--- config.mk ---
export PLATFORM = ihp-sg13g2
export DESIGN_NAME = fp_sign_unit
export DESIGN_NICKNAME = d
export VERILOG_FILES = /design/src/rtl/fp_sign_pkg.sv /design/src/rtl/fp_sign_lane.sv /design/src/rtl/fp_sign_unit.sv
export SDC_FILE = /design/constraint.sdc
export NUM_CORES = 1
export LEC_CHECK = 0
export BUFFER_PORTS_ARGS = -buffer_cell sg13g2_buf_2
export CORE_UTILIZATION = 51
export DETAILED_ROUTE_END_ITERATION = 10
export PLACE_DENSITY = 0.78
export SETUP_SLACK_MARGIN = 0.2
export SKIP_LAST_GASP = 1
export SLEW_MARGIN = 20
export SYNTH_ARGS = -nofsm -noshare
export SYNTH_HDL_FRONTEND = slang
export SYNTH_SLANG_ARGS = --single-unit
--- constraint.sdc ---
create_clock -name clk -period 3.7 [get_ports clk]
set_input_delay 0.185 -clock clk [delete_from_list [all_inputs] [get_ports clk]]
set_output_delay 0.185 -clock clk [all_outputs]
set_load 0.02 [all_outputs]
--- src/rtl/fp_sign_pkg.sv ---
// rtl/fp_sign_pkg.sv - shared types, constants and field classifiers for fp_sign_unit
package fp_sign_pkg;

  typedef enum logic [1:0] {
    MODE_PASS = 2'd0,
    MODE_ABS  = 2'd1,
    MODE_NEG  = 2'd2,
    MODE_NABS = 2'd3
  } mode_e;

  localparam logic [31:0] CANON_NAN32 = 32'h7FC0_0000;
  localparam logic [63:0] CANON_NAN64 = 64'h7FF8_0000_0000_0000;

  // value is the element zero-extended to 64 bits; fp_w gives its real width
  function automatic logic is_nan(input logic [63:0] value, input int unsigned exp_w,
                                  input int unsigned fp_w);
    logic [63:0] exp_mask;
    logic [63:0] man_mask;
    int unsigned man_w;
    man_w    = fp_w - 1 - exp_w;
    man_mask = (64'd1 << man_w) - 64'd1;
    exp_mask = ((64'd1 << exp_w) - 64'd1) << man_w;
    return ((value & exp_mask) == exp_mask) && ((value & man_mask) != 64'd0);
  endfunction

  function automatic logic is_zero(input logic [63:0] value, input int unsigned exp_w,
                                   input int unsigned fp_w);
    logic [63:0] mag_mask;
    mag_mask = (64'd1 << (fp_w - 1)) - 64'd1;
    return (exp_w != 0) && ((value & mag_mask) == 64'd0);
  endfunction

endpackage

--- src/rtl/fp_sign_lane.sv ---
// rtl/fp_sign_lane.sv - one combinational sign-manipulation lane with NaN/zero flags
// FP_SIGN_NAN_CANON_EN: when defined, NaN lanes are replaced by the canonical quiet NaN.
module fp_sign_lane
  import fp_sign_pkg::*;
#(
  parameter int FP_W  = 32,
  parameter int EXP_W = 8
) (
  input  mode_e             mode_i,
  input  logic [FP_W-1:0]   data_i,
  output logic [FP_W-1:0]   data_o,
  output logic              nan_o,
  output logic              zero_o
);

  localparam logic [FP_W-1:0] CANON_NAN = {1'b0, {EXP_W{1'b1}}, 1'b1, {(FP_W-EXP_W-2){1'b0}}};

  logic [63:0] data_ext;
  logic        sign_d;

  assign data_ext = 64'(data_i);
  assign nan_o    = is_nan(data_ext, EXP_W, FP_W);
  assign zero_o   = is_zero(data_ext, EXP_W, FP_W);

  // Select the new sign bit from the mode; exponent and mantissa pass through
  always_comb begin
    sign_d = data_i[FP_W-1];
    case (mode_i)
      MODE_PASS: sign_d = data_i[FP_W-1];
      MODE_ABS:  sign_d = 1'b0;
      MODE_NEG:  sign_d = ~data_i[FP_W-1];
      MODE_NABS: sign_d = 1'b1;
      default:   sign_d = data_i[FP_W-1];
    endcase
  end

`ifdef FP_SIGN_NAN_CANON_EN
  assign data_o = nan_o ? CANON_NAN : {sign_d, data_i[FP_W-2:0]};
`else
  assign data_o = {sign_d, data_i[FP_W-2:0]};
`endif

endmodule

--- src/rtl/fp_sign_unit.sv ---
// rtl/fp_sign_unit.sv - pipelined multi-lane IEEE-754 sign unit with handshake and NaN counter
// FP_SIGN_NAN_CANON_EN: forwarded to fp_sign_lane, canonicalises NaN lanes when defined.
module fp_sign_unit
  import fp_sign_pkg::*;
#(
  parameter int LANES  = 4,
  parameter int FP_W   = 32,
  parameter int EXP_W  = 8,
  parameter int STAGES = 2,
  parameter int CNT_W  = 16
) (
  input  logic                    clk,
  input  logic                    areset_n,
  input  logic                    in_valid,
  output logic                    in_ready,
  input  logic [1:0]              in_mode,
  input  logic [LANES*FP_W-1:0]   in_data,
  output logic                    out_valid,
  input  logic                    out_ready,
  output logic [LANES*FP_W-1:0]   out_data,
  output logic [LANES-1:0]        out_nan,
  output logic [LANES-1:0]        out_zero,
  output logic [CNT_W-1:0]        nan_count,
  input  logic                    clr_count
);

  localparam int PC_W  = $clog2(LANES + 1);
  localparam int SUM_W = CNT_W + PC_W;
  localparam logic [CNT_W-1:0] CNT_MAX = {CNT_W{1'b1}};

  mode_e                  mode;
  logic [LANES*FP_W-1:0]  lane_data;
  logic [LANES-1:0]       lane_nan;
  logic [LANES-1:0]       lane_zero;

  logic [LANES*FP_W-1:0]  data_q [STAGES];
  logic [LANES-1:0]       nan_q  [STAGES];
  logic [LANES-1:0]       zero_q [STAGES];
  logic [STAGES-1:0]      vld_q;
  logic [STAGES-1:0]      vld_d;

  logic [LANES*FP_W-1:0]  src_data [STAGES];
  logic [LANES-1:0]       src_nan  [STAGES];
  logic [LANES-1:0]       src_zero [STAGES];
  logic [STAGES-1:0]      src_vld;
  logic [STAGES-1:0]      load;

  logic [CNT_W-1:0]       cnt_q;
  logic [CNT_W-1:0]       cnt_d;
  logic [PC_W-1:0]        pop;
  logic [SUM_W-1:0]       sum;

  assign mode = mode_e'(in_mode);

  for (genvar i = 0; i < LANES; i++) begin : g_lane
    fp_sign_lane #(
      .FP_W  (FP_W),
      .EXP_W (EXP_W)
    ) u_lane (
      .mode_i (mode),
      .data_i (in_data[i*FP_W +: FP_W]),
      .data_o (lane_data[i*FP_W +: FP_W]),
      .nan_o  (lane_nan[i]),
      .zero_o (lane_zero[i])
    );
  end

  // Slot s loads when any slot at or after s is empty or the output drains
  always_comb begin
    load = '0;
    for (int s = 0; s < STAGES; s++) begin
      load[s] = out_ready | (|((~vld_q) >> s));
    end
  end

  // Source of each slot: slot 0 takes the computed lanes, others the previous slot
  always_comb begin
    src_data[0] = lane_data;
    src_nan[0]  = lane_nan;
    src_zero[0] = lane_zero;
    src_vld[0]  = in_valid;
    for (int s = 1; s < STAGES; s++) begin
      src_data[s] = data_q[s-1];
      src_nan[s]  = nan_q[s-1];
      src_zero[s] = zero_q[s-1];
      src_vld[s]  = vld_q[s-1];
    end
    vld_d = vld_q;
    for (int s = 0; s < STAGES; s++) begin
      if (load[s]) vld_d[s] = src_vld[s];
    end
  end

  // Saturating NaN count; clear wins over a coincident output transfer
  always_comb begin
    pop = '0;
    for (int i = 0; i < LANES; i++) begin
      pop = pop + PC_W'(out_nan[i]);
    end
    sum   = SUM_W'(cnt_q) + SUM_W'(pop);
    cnt_d = cnt_q;
    if (clr_count) begin
      cnt_d = '0;
    end else if (out_valid && out_ready) begin
      cnt_d = (sum > SUM_W'(CNT_MAX)) ? CNT_MAX : sum[CNT_W-1:0];
    end
  end

  // Pipeline slots and counter; reset discards everything in flight
  always_ff @(posedge clk or negedge areset_n) begin
    if (!areset_n) begin
      vld_q <= '0;
      cnt_q <= '0;
      for (int s = 0; s < STAGES; s++) begin
        data_q[s] <= '0;
        nan_q[s]  <= '0;
        zero_q[s] <= '0;
      end
    end else begin
      vld_q <= vld_d;
      cnt_q <= cnt_d;
      for (int s = 0; s < STAGES; s++) begin
        if (load[s] && src_vld[s]) begin
          data_q[s] <= src_data[s];
          nan_q[s]  <= src_nan[s];
          zero_q[s] <= src_zero[s];
        end
      end
    end
  end

  assign in_ready  = load[0];
  assign out_valid = vld_q[STAGES-1];
  assign out_data  = data_q[STAGES-1];
  assign out_nan   = nan_q[STAGES-1];
  assign out_zero  = zero_q[STAGES-1];
  assign nan_count = cnt_q;

endmodule
* After elaboration in Yosys (flattened, before gate mapping)
Index checks and enable logic that the tools add are counted.
** Storage, ports and cells
- Register bits after elaboration :: 290
- Input bits :: 135
- Output and inout port bits :: 154
- Logic and storage cells :: 53
** Operators by class
- Add/sub/neg operators :: 4
- Magnitude comparators :: 1
- Equal/unequal tests :: 7
- Muxes and demuxes :: 7
- Bitwise operators :: 7
- Reductions and logical operators :: 18
** Operator list (number)
- logical NOT 64 bit :: 4
- nonzero test 64 bit :: 4
- 2-to-1 mux 16 bit :: 3
- equality test 8 bit (second input constant) :: 4
- adder 16 x 3 -> 17 bit :: 1
- greater-than comparator 17 x 16 -> 1 bit (second input constant) :: 1
- one-hot mux 1 bit (4 select lines) :: 4
- logical AND 1 bit :: 7
- equality test 2 bit (second input constant) :: 2
- inverter 1 bit :: 4
- adder 2 x 1 -> 3 bit :: 1
- adder 3 x 1 -> 3 bit :: 1
- adder 1 x 1 -> 2 bit :: 1
- equality test 2 x 1 -> 1 bit (second input constant) :: 1
- logical NOT 2 bit :: 1
- inverter 2 bit :: 1
- OR 1 bit :: 2
- nonzero test 2 bit :: 1
- OR reduction 2 bit :: 1

* Depth between registers and ports, before layout
- Depth in word-level cells :: 8
- Gate-level depth with buffers :: 8
- Mapped depth without buffers :: 6

* By module
A second synthesis with hierarchy kept.
** Unflattened totals
- Cell total of the unflattened synthesis :: 1045
- Area total of the unflattened synthesis :: 23422.0 µm²
** Modules (own cells, without submodules)
- fp_sign_unit :: instances 1, cells an instance 849, area each 21614.9 µm², sequential area each 14206.8 µm²
- fp_sign_lane :: instances 4, cells an instance 49, area each 451.8 µm², sequential area each 0.0 µm²

* Worst setup path before layout
Ideal clock, no wire load.
- Kind :: flip-flop to flip-flop
- Start point :: reg cnt_q[2] (netlist: nan_count[2])
- End point :: reg cnt_q[14] (netlist: nan_count[14])
- Setup time :: 0.118 ns
- Data arrival time :: 1.253 ns
- Required time :: 3.582 ns
- Slack :: 2.329 ns
- Stages on the path, launching flop included :: 9
- Buffers on the path :: 2
- Period minus slack after synthesis :: 1.371 ns
- Cells stage by stage :: dfrbpq_1 -> buf_8 -> and4_1 -> buf_2 -> and3_1 -> nand4_1 -> nor4_2 -> or2_1 -> and3_1
** Between the ends
- Cells in the longest elaborated chain, start to end :: 5
** RTL lines
- start: declaration :: RTL line fp_sign_unit.sv:48 : logic [CNT_W-1:0] cnt_q;
- start signal: assignment :: RTL line fp_sign_unit.sv:121 : cnt_q <= cnt_d;
- adder 16 x 3 -> 17 bit (*) :: RTL line fp_sign_unit.sv:100 : sum = SUM_W'(cnt_q) + SUM_W'(pop);
- greater-than comparator 17 x 16 -> 1 bit :: RTL line fp_sign_unit.sv:105 : cnt_d = (sum > SUM_W'(CNT_MAX)) ? CNT_MAX : sum[CNT_W-1:0];
- 2-to-1 mux 16 bit (*) :: RTL line fp_sign_unit.sv:105
- 2-to-1 mux 16 bit (*) :: RTL line fp_sign_unit.sv:104 : end else if (out_valid && out_ready) begin
- 2-to-1 mux 16 bit (*) :: RTL line fp_sign_unit.sv:102 : if (clr_count) begin
Every way passes the cells marked *; elsewhere a longest branch is shown, timed or not. The select of a mux whose other input is x is not followed.
A chain may end at the register's enable or synchronous reset.

* Final worst setup path
- Start point :: reg vld_q[1]
- End point :: reg data_q[188] (netlist name)
** Between the ends
- Cells in the longest elaborated chain, start to end :: 4
** RTL lines
- start: declaration :: RTL line fp_sign_unit.sv:39 : logic [STAGES-1:0] vld_q;
- start signal: assignment :: RTL line fp_sign_unit.sv:120 : vld_q <= vld_d;
- inverter 2 bit :: RTL line fp_sign_unit.sv:72 : load[s] = out_ready | (|((~vld_q) >> s));
- OR reduction 2 bit :: RTL line fp_sign_unit.sv:72
- OR 1 bit :: RTL line fp_sign_unit.sv:72
- logical AND 1 bit :: RTL line fp_sign_unit.sv:123 : if (load[s] && src_vld[s]) begin
- end signal: indexed assignment :: RTL line fp_sign_unit.sv:124 : data_q[s] <= src_data[s];
- end: declaration :: RTL line fp_sign_unit.sv:36 : logic [LANES*FP_W-1:0] data_q [STAGES];
No other way between the ends.

==> metrics <==
Total Power=8900 µW; Max VDD drop=4250 µV; fin crit period=1.76 ns; Static Leak=1.25 µW; hold path depth=2; CTS root buffer=buf_8; FF-to-FF Start=vld_q[1]; Netlist Area Pre-Place=22200 µm²; CTS tree=done; post-route ant nets=0; worst min path class=in2reg; Core Region=42500 µm²; crit-path max FO=8; H-tree level count=3; final worst path period share=0.475; routability congestion estimate=0.586; Setup crit start kind=flop; Slew @ Worst Pin=0.289 ns; outcome=finished clean; IO buf count=288; largest net degree at the start of global routing=9; final worst setup slack=1.94 ns; clk_skew=0.00593 ns; Routed Metal2 length=21400 µm; Pre-Repair DR Iteration Count=4; Worst EP arrival=1.94 ns; mean post-synth cell area=24.3 µm²; Fmax achieved=569 MHz; total track usage=0.0876; CTS Buf Count=46; antenna violations before repair=0; Final Hold Fails=0; worst reg2reg setup slack=1.94 ns; final core utilization=0.616; clock sinks=290; sequential area share after synthesis=0.640; max cap viols=0; routed vias/inst=6.23; post-synthesis cell count=914; CTS Buffer Depth=3; Setup Total Neg Slack=0 ns; min-delay src=clr_count; Setup Buffers After CTS=0; Metal4 wire len=287 µm; Syn Nets=1049; commonest non-fill, non-tap cell in the layout=buf_2; Resize count post-CTS=0; # Taps=0; Synth Register Bits=290; hold buffers post-CTS=0; WHS Endpoint=nan_count[15]; diode count=0; Crit. End Element=flop; Worst-path clk slew=0.02 ns; DR WL Metal3=18800 µm; DRC viols=0; starting density of the core=0.522; GRT overflow=0; fin nets=1304; drt initial violations=308; number of max-fanout violations in the final report=0; r2r endpoint=data_q[188]; final count of negative-setup-slack endpoints=0; RSZ-0062 raised after global routing=no; Clock Latency Late Sink=0.30 ns; Final Max Slew Viols=0; Die Y=244 µm; R2R cell count=7; floorplan row count=54; vias in the first global route=8171; Distinct cells, synth=32; global-route wire length before repair=60600 µm; yosys warns=1; ys flop type=dfrbpq_1; vias=7299; dpl hpwl=32200 µm; post-place setup slack=1.90 ns; total wire length after detailed routing=40400 µm; DIE WIDTH=244 µm; Fill cells=1913; most frequent cells in the layout=buf_2, dfrbpq_1, mux2_1; Post-Place Cells=1121; DR WL/cell=34.5 µm; Area Overhead vs Synth=18.0%; non-filler instance count after layout=1171; share of cells above drive strength 1=0.296; Crit Path Class=reg2reg; Rel. slew slack=0.885; Critical Path RT=3.88 ns; full die area=59400 µm²; I/O Pins=289; PD cells=339 nW/µm²
## cell usage after synthesis (all sizes together), types with 7 or more instances
cell type	n	area, µm²
mux2	263	4770
buf	175	1380
nor3	17	161
nor2b	7	63.5
nor2	12	90.7
a21oi	13	123
nand4	14	152
nand3	11	99.8
and3	7	88.9
nor4	33	370
inv	8	43.5
o21ai	14	127
dfrbpq	290	14200
nand2	20	149
## registers in the layout, indices dropped and copies added (netlist names)
register / cells
data_q: 128
nan_count: 16
nan_q: 4
out_data: 128
out_nan: 4
out_zero: 4
src_zero: 4
vld_q: 2
## metal layers
metal | global-route usage | part of all wire | up-vias
Metal1 | - | - | 3854
Metal5 | 0 | 0 | -
Metal4 | 0 | 0.0071 | 0
Metal3 | 0.145 | 0.46 | 49
Metal2 | 0.212 | 0.53 | 3396
## how the worst max path moves through the flow
stage	start	to	slack [ns]	cells after the start
6_report	vld_q[1]	data_q[188]	1.94	7
3_3_place_gp	out_ready	data_q[189]	1.98	8
5_1_grt	vld_q[1]	data_q[184]	1.78	7
3_5_place_dp	out_ready	data_q[183]	1.90	8
2_1_floorplan	nan_count[2]	nan_count[14]	2.33	8
4_1_cts	vld_q[1]	data_q[188]	1.92	7
## area by class of cell
| cell class | instances | area (µm²) | share of cell area |
|---|---|---|---|
| Inverter | 8 | 43.5 | 0.00166 |
| Clock buffer | 50 | 2070 | 0.0791 |
| Multi-Input combinational cell | 441 | 6590 | 0.251 |
| Timing Repair Buffer | 382 | 3300 | 0.126 |
| Sequential cell | 290 | 14200 | 0.542 |
## per-stage QoR
| step | area (µm²) | hold WS, ns |
|---|---|---|
| 2_1_floorplan | 22200 | 0.262 |
| 3_3_place_gp | 24100 | 0.273 |
| 3_5_place_dp | 24100 | 0.280 |
| 4_1_cts | 26200 | 0.0142 |
| 5_1_grt | 26200 | 0.0206 |
| 6_report | 26200 | 0.0423 |
## cells by family (layout without fill, tap and decap cells)
| group | after synthesis | count (layout) | share of synthesized area |
|---|---|---|---|
| compound gates | 35 | 35 | 0.0162 |
| xor+xnor | 7 | 7 | 0.00457 |
| buf+inv | 183 | 440 | 0.0640 |
| flops | 290 | 290 | 0.640 |
| mux | 263 | 263 | 0.215 |
| simple gates | 136 | 136 | 0.0609 |
## critical path, stage by stage (launching register included)
cell	delay [ns]
dfrbpq_1	0.22
nand3b_1	0.16
nand2_1	0.19
buf_1	0.18
buf_1	0.21
buf_1	0.23
buf_1	0.24
mux2_1	0.20
## power breakdown
part | internal, µW | total, µW | switching [µW]
registers | 4910 | 5130 | 216
logic | 562 | 1090 | 533
clock network | 1780 | 2670 | 890
total | 7260 | 8900 | 1640
Power figures use the tool's default switching activity.
